[src/rtl/io_link_pkg.sv]
// Shared types and helpers for the pin-side frame link: opcodes, link states and the command byte encoding.
package io_link_pkg;

  typedef enum logic [1:0] {
    OP_FETCH = 2'd0,
    OP_LOAD  = 2'd1,
    OP_STORE = 2'd2,
    OP_JUMP  = 2'd3
  } op_t;

  typedef enum logic [2:0] {
    ST_IDLE,
    ST_CMD,
    ST_ADDR,
    ST_WDATA,
    ST_RDATA,
    ST_DONE
  } link_state_t;

  localparam logic [3:0] CMD_TAG = 4'hA;

  function automatic logic [7:0] cmd_byte(input op_t op);
    return {CMD_TAG, 2'b00, op};
  endfunction

endpackage

[src/rtl/sync_ff.sv]
// Multi-flop synchronizer for a single asynchronous level input.
module sync_ff #(
  parameter int STAGES = 2
) (
  input  logic clk,
  input  logic rst,
  input  logic d,
  output logic q
);

  logic [STAGES-1:0] sr;

  always_ff @(posedge clk or negedge rst) begin
    if (!rst) sr <= '0;
    else      sr <= {sr[STAGES-2:0], d};
  end

  assign q = sr[STAGES-1];

endmodule

[src/rtl/io_frame_link.sv]
// Turns one bus request into a framed byte sequence on the 8-bit pins using a 4-phase strb/ack handshake.
module io_frame_link
  import io_link_pkg::*;
#(
  parameter int ACK_TIMEOUT = 255,
  parameter int SYNC_STAGES = 2
) (
  input  logic        clk,
  input  logic        rst,
  input  logic        req_valid,
  input  logic [1:0]  req_op,
  input  logic [31:0] req_addr,
  input  logic [31:0] req_wdata,
  output logic        req_ready,
  output logic [31:0] rdata,
  output logic        rvalid,
  output logic        err,
  output logic [7:0]  pin_out,
  input  logic [7:0]  pin_in,
  output logic        strb,
  input  logic        ack
);

  localparam logic [7:0] TO_LIMIT = 8'(ACK_TIMEOUT - 1);
  localparam logic       P_HI     = 1'b0;
  localparam logic       P_LO     = 1'b1;

  link_state_t state, state_next;
  logic        phase;
  logic [1:0]  byte_cnt;
  logic [7:0]  wait_cnt;
  op_t         op_q;
  logic [31:0] addr_q;
  logic [31:0] wdata_q;
  logic [31:0] cap_q;
  logic        err_q;
  logic        armed;
  logic        ack_s;
  logic        busy;
  logic        phase_done;
  logic        last_byte;
  logic        step;
  logic        timeout;

  sync_ff #(.STAGES(SYNC_STAGES)) u_ack_sync (
    .clk (clk),
    .rst (rst),
    .d   (ack),
    .q   (ack_s)
  );

  // A rise only counts once ack_s has been seen low, so a stale ack cannot complete the first strobe.
  assign busy       = (state == ST_CMD) || (state == ST_ADDR) ||
                      (state == ST_WDATA) || (state == ST_RDATA);
  assign phase_done = busy && ((phase == P_HI) ? (ack_s && armed) : !ack_s);
  assign last_byte  = (state == ST_CMD) || (byte_cnt == 2'd3);
  assign step       = phase_done && (phase == P_LO) && last_byte;
  assign timeout    = busy && !phase_done && (wait_cnt == TO_LIMIT);

  always_ff @(posedge clk or negedge rst) begin
    if (!rst) state <= ST_IDLE;
    else      state <= state_next;
  end

  always_comb begin
    state_next = state;
    unique case (state)
      ST_IDLE:  if (req_valid) state_next = ST_CMD;
      ST_CMD: begin
        if (timeout)   state_next = ST_DONE;
        else if (step) state_next = ST_ADDR;
      end
      ST_ADDR: begin
        if (timeout)   state_next = ST_DONE;
        else if (step) state_next = (op_q == OP_STORE) ? ST_WDATA :
                                    (op_q == OP_JUMP)  ? ST_DONE  : ST_RDATA;
      end
      ST_WDATA, ST_RDATA: if (timeout || step) state_next = ST_DONE;
      default:  state_next = ST_IDLE;
    endcase
  end

  always_comb begin
    req_ready = (state == ST_IDLE);
    rvalid    = (state == ST_DONE);
    err       = (state == ST_DONE) && err_q;
    strb      = busy && (phase == P_HI);
    pin_out   = '0;
    unique case (state)
      ST_CMD:   pin_out = cmd_byte(op_q);
      ST_ADDR:  pin_out = addr_q[{byte_cnt, 3'b000} +: 8];
      ST_WDATA: pin_out = wdata_q[{byte_cnt, 3'b000} +: 8];
      default:  pin_out = '0;
    endcase
  end

  // Read bytes land in cap_q and only reach rdata when the whole frame completes without timeout.
  always_ff @(posedge clk or negedge rst) begin
    if (!rst) begin
      phase    <= P_HI;
      byte_cnt <= '0;
      wait_cnt <= '0;
      op_q     <= OP_FETCH;
      addr_q   <= '0;
      wdata_q  <= '0;
      cap_q    <= '0;
      rdata    <= '0;
      err_q    <= 1'b0;
      armed    <= 1'b0;
    end else begin
      armed <= (state == ST_IDLE) ? !ack_s : (armed || !ack_s);
      if ((state == ST_IDLE) && req_valid) begin
        op_q     <= op_t'(req_op);
        addr_q   <= req_addr;
        wdata_q  <= req_wdata;
        cap_q    <= rdata;
        err_q    <= 1'b0;
        phase    <= P_HI;
        byte_cnt <= '0;
        wait_cnt <= '0;
      end else if (busy) begin
        if (timeout) begin
          err_q    <= 1'b1;
          phase    <= P_HI;
          byte_cnt <= '0;
          wait_cnt <= '0;
        end else if (phase_done) begin
          wait_cnt <= '0;
          if (phase == P_HI) begin
            phase <= P_LO;
            if (state == ST_RDATA) cap_q[{byte_cnt, 3'b000} +: 8] <= pin_in;
          end else begin
            phase    <= P_HI;
            byte_cnt <= last_byte ? 2'd0 : byte_cnt + 2'd1;
            if ((state == ST_RDATA) && last_byte) rdata <= cap_q;
          end
        end else begin
          wait_cnt <= wait_cnt + 8'd1;
        end
      end
    end
  end

endmodule

[config.mk]
export PLATFORM = ihp-sg13g2
export DESIGN_NAME = io_frame_link
export DESIGN_NICKNAME = d
export VERILOG_FILES = /design/src/rtl/io_link_pkg.sv /design/src/rtl/sync_ff.sv /design/src/rtl/io_frame_link.sv
export SDC_FILE = /design/constraint.sdc
export NUM_CORES = 1
export LEC_CHECK = 0
export BUFFER_PORTS_ARGS = -buffer_cell sg13g2_buf_2
export CAP_MARGIN = 20
export CORE_MARGIN = 18
export CORE_UTILIZATION = 51
export DETAILED_ROUTE_END_ITERATION = 8
export GPL_ROUTABILITY_DRIVEN = 0
export PLACE_DENSITY_LB_ADDON = 0.08
export SYNTH_ARGS = -nofsm -noshare
export SYNTH_HDL_FRONTEND = slang
export SYNTH_SLANG_ARGS = --single-unit
[constraint.sdc]
create_clock -name clk -period 1.2 [get_ports clk]
set_input_delay 0.06 -clock clk [delete_from_list [all_inputs] [get_ports clk]]
set_output_delay 0.06 -clock clk [all_outputs]
set_load 0.02 [all_outputs]
### Word-level counts from Yosys, hierarchy flattened

Index checks and enable logic that the tools add are counted.

* shift-type cells: 4
* add/sub/neg operators: 3
* bitwise logic cells: 3
* muxes and demuxes: 37
* reduce and logical (&&, ||, !) cells: 32
* eq/ne operators: 15

Operators with widths (count)
* $mux 32: 6
* $shiftx 32x6->8: 2
* $bwmux 32: 1
* $mux 8: 4
* $shift 8x7->32 const A: 1
* $shiftx 8x7->32: 1
* $pmux 8 s3: 1
* $mux 3: 7
* $mux 2: 6
* $pmux 3 s4: 1
* $mux 1: 11
* $logic_and 1x1->1: 10
* $add 8x1->8 const B: 1
* $eq 8x8->1 const B: 1
* $reduce_bool 2->1: 4
* $neg 5->7: 1
* $eq 2x2->1 const B: 3
* $eq 3x2->1 const B: 2
* $eq 3x3->1 const B: 2
* $logic_or 1x1->1: 6
* $ne 3x3->1 const B: 2
* $reduce_and 6->1: 1
* $reduce_bool 3->1: 2
* $reduce_and 5->1: 1
* 11 further kinds: 17

* bits in registers: 148

### Depth between registers and ports, before layout

* depth in word-level cells: 11
* mapped depth: 8
* mapped depth without buffers: 5

### Modules after synthesis

Synthesis repeated with hierarchy kept, for this count alone.

* cell total of the unflattened synthesis: 511
* area, all modules: 12404.6 um^2

By module, submodules not included
* io_frame_link: cells each 509, times used 1, seq. area each 7152.4 um^2, area each 12306.7 um^2
* sync_ff: cells each 2, times used 1, seq. area each 98.0 um^2, area each 98.0 um^2

### Worst setup path after synthesis

No wires, ideal clock.

* kind: reg2reg
* from: register state[2]
* to: register op_q[1]
* arrival time: 1.168 ns
* path slack: -0.090 ns
* stages on the path, launching flop included: 7
* path buffers: 3
* cell sequence: dfrbpq_1 -> buf_8 -> nor3_1 -> and2_1 -> buf_2 -> buf_2 -> mux2_1

* word-level cells in the longest chain between the ends: 2

RTL lines
* start, declared: RTL line io_frame_link.sv:28 `link_state_t state, state_next;`
* start signal, assigned: RTL line io_frame_link.sv:62 `else state <= state_next;`
* $logic_not 3->1
* via req_ready: RTL line io_frame_link.sv:14 `output logic req_ready,`
* $logic_and 1x1->1: RTL line io_frame_link.sv:112 `if ((state == ST_IDLE) && req_valid) begin`
* end signal, assigned: RTL line io_frame_link.sv:113 `op_q <= op_t'(req_op);`
* end, declared: RTL line io_frame_link.sv:32 `op_t op_q;`

The timed path passes the listed nets, and every way through them passes these cells.
A chain may end at the register's enable or synchronous reset.

### Final worst setup path

* from: register byte_cnt[1]
* to: output pin_out[0]

* word-level cells in the longest chain between the ends: 2
* elaborated cells on any way between the ends: 3
* classes of those cells: shift (2); mux (1)

RTL lines
* start, declared: RTL line io_frame_link.sv:30 `logic [1:0] byte_cnt;`
* start signal, assigned: RTL line io_frame_link.sv:134 `byte_cnt <= last_byte ? 2'd0 : byte_cnt + 2'd1;`
* $shiftx 32x6->8 (on tied branches): RTL line io_frame_link.sv:92, io_frame_link.sv:91
* $pmux 8 s3 (*): RTL line io_frame_link.sv:89 `unique case (state)`
* end, declared: RTL line io_frame_link.sv:18 `output logic [7:0] pin_out,`

Mark *: on every way between the ends. The rest lies on a longest branch, timed or not.

==> impl_metrics.toml <==
[run_status]
status = "finished, violations left"
violations = "max-fanout violations, negative setup slack"

[cells_and_area]
drive_gt1_frac = 0.324
nNetsFinal = 952
antenna_cells = 0
design_area_um2 = 18100
area_delta_synth_final_pct = 45.9
final_cell_count_no_fill = 884
fill_cells = 928

[die]
fp.coreArea_um2 = 24100
chipWidth_um = 192
num_io_pins = 122
rows = 41
die_height_um = 192
tap_cells = 0
start_util = 0.515
dieArea_um2 = 36900

[clocking]
cts_max_path_buffers = 3
cts_tree = "built"
numCtsBuffers = 49
root_buffer = "buf_8"
clk_latency_ns = 0.37
htreeDepth = 5
path_clk_slew_ns = 0.03
clock-sinks = 148

[logic_synthesis]
yosysTopAreaCell = "dfrbpq_1"
syn-cell-area_um2 = 12400
yosys_most_used_dff = "dfrbpq_1"
ys_seq_elements = 148
synth_top_area_frac = 0.584
synth_nets = 588
ys_types = 32
avgSynthCellArea_um2 = 24.3
seq_area_frac_synth = 0.584
synthCells = 510
synth_area_leaders = "dfrbpq_1 58%, mux2_1 23%, mux4_1 3.7%"
yosysWarnings = 1

[global_route]
grt_max_degree = 17
grt-ovfl-total = 0
antenna_found_initial = 0
grt_util_all_layers = 0.0944
grt_pass1_wl_mm = 39.6
grt_pass1_vias = 5718

[timing]
max-slew-margin-rel = 0.903
fanout_violations = 1
tightest_slew_ns = 0.244
hold_violations = 0
finalSetupViolations = 33
skew_ns = 0.00830
rsz0062_at_grt = "true"
fin_ws_ns = -0.193
max_freq_ghz = 0.718
slew_violations = 0
min_period_ns = 1.39
period_share = 1.16

[drt]
avgRoutedWirePerCell_um = 30.1
drcViolationCount = 0
viasPerCell = 6.01
ant_nets = 0
drtIter0Drc = 240
vias = 5309
dr.pass1.iters = 4
postRouteWirelength_mm = 26.6

[setup_path]
startpoint = "byte_cnt[1]"
start_kind = "register"
rrSetupSlack_ns = -0.03
worstSetupPathType = "reg2out"
timing.critical_path.required_ns = 1.14
crit_family = "buffers and inverters"
cp_cell_sequence = "buf_8 -> buf_16 -> mux2_1 -> a22oi_1 -> a221oi_1 -> buf_2"
critPathMaxFanout = 7
setup.worst_path.end = "pin_out[0]"
end_kind = "output port"
reg2reg_to = "wait_cnt[7]"
cp.buffers_inverters = 3
critPathMaxStageDelay_ns = 0.23
reg2reg_from = "state[1]"
crit_cells = 6
arrival_ns = 1.33
slowest_stage = "a221oi_1"
rr_worst_depth = 8

[placement]
dp_hpwl_mm = 18.2
dp.cells = 690
dpl_cell_area_um2 = 14000
numPortBuffers = 121
preCtsSetupSlack_ns = -0.0291

[pwr]
powerDensity_nw_per_um2 = 1070
leakage_nw = 568
vdd_drop_max_mv = 11.1

[worst_hold_path]
hold_path_class = "in2reg"

[run]
maxCapViolCount = 0
cell usage in the layout, fill, tap and decap left out:
cell type        n
and2_1           2
dfrbpq_2         4
mux4_1          12
buf_8           69
a21oi_1         16
inv_8            2
dlygate4sd3_1   75
buf_1           83
nor2_2           8
buf_16          22
nor4_2           3
nor3_2           4
nand4_1          7
nor2_1          14
xor2_1           6
nor2b_1          4
nand2_1         18
inv_1           16
nand2b_1         2
nand2_2         19
nand3b_1         1
a221oi_1         4
or3_1            3
and2_2           2
or2_1            5
and3_1           1
dfrbpq_1       144
o21ai_1          6
and4_1           1
a21oi_2          6
nand3_1          2
buf_2          139
nor3_1           3
buf_4            8
nor4_1           1
mux2_1         155
a22oi_1         15
xnor2_1          2
report_power, final:
part | switching, mW | internal, mW
clock | 1.74 | 3.98
combinational | 1.89 | 2.85
sequential | 0.503 | 8.43
worst register-to-register path: cells and delay by family (launching register included):
kind	cells	stage delay [ns]
simple gates	3	0.48
buf+inv	3	0.22
compound gates	2	0.20
flops	1	0.19
registers in the layout (all words and copies together) (netlist names):
name / flops
state: 3
u_ack_sync.sr: 2
cap_q: 32
wdata_q: 32
op_q: 2
byte_cnt: 2
addr_q: 32
rdata: 32
err_q: 1
wait_cnt: 8
armed: 1
phase: 1
cell type report:
| type | instances | area [µm²] | area share |
|---|---|---|---|
| clock buffers | 49 | 1500 | 0.0830 |
| clock inverters | 12 | 65.3 | 0.00361 |
| inverters | 6 | 58.1 | 0.00321 |
| multi-input cells | 322 | 4900 | 0.271 |
| flip-flops and latches | 148 | 7260 | 0.401 |
| repair buffers | 347 | 4330 | 0.239 |
stage by stage:
stage / TNS, ns / power [mW] / utilization / hold WS, ns
3_3_place_gp: -0.264 / 12.2 / 0.581 / 0.166
6_report: -1.48 / 19.4 / 0.751 / 0.0473
3_5_place_dp: -0.593 / 12.3 / 0.581 / 0.166
2_1_floorplan: -0.407 / 11.2 / - / 0.0922
4_1_cts: -1.22 / 18.8 / 0.718 / 0.00709
5_1_grt: -4.62 / 20.1 / 0.751 / 0.0279
synth_stat cells (all sizes together) (2+ instances only):
library cell  number
nor4               4
nand3              2
a21oi             22
nand2             37
inv                6
mux4              12
buf               34
or3                3
and2               4
a221oi             4
xnor2              2
a22oi             15
dfrbpq           148
nor2              22
or2                5
nand2b             2
o21ai              6
nand4              7
xor2               6
nor3               7
mux2             155
nor2b              4
logic make-up (layout without fill, tap and decap cells):
family / Yosys count / after routing / share of synthesized area
mux: 167 / 167 / 0.263
flops: 148 / 148 / 0.584
simple gates: 100 / 100 / 0.0700
xor+xnor: 8 / 8 / 0.00935
buf+inv: 40 / 414 / 0.0348
compound gates: 47 / 47 / 0.0387
metal layers:
| layer | global-route usage | vias to the layer above | wire [µm] |
|---|---|---|---|
| Metal4 | 0 | 2 | 675 |
| Metal3 | 0.150 | 101 | 11600 |
| Metal2 | 0.238 | 2488 | 14300 |
| Metal5 | 0 | - | 5 |
| Metal1 | - | 2718 | - |
repair_timing:
| item | 4_1_cts | 5_1_grt |
|---|---|---|
| hold buffers | 75 | 0 |
| setup buffers | 29 | 37 |
| resized for setup | 43 | 82 |
| pin swaps | 10 | 24 |
| endpoints found under the setup margin | 68 | 118 |
| hold endpoints to repair | 78 | 0 |
how the worst min path moves through the flow:
stage,from,end,slack [ns],cells after the start
floorplan,ack,u_ack_sync.sr[0],0.09,0
global placement,ack,u_ack_sync.sr[0],0.17,1
detailed placement,ack,u_ack_sync.sr[0],0.17,1
CTS,req_valid,state[0],0.007,4
global route,req_valid,state[0],0.03,4
finish,req_valid,state[0],0.05,4
(Power assumes the default switching activity.)
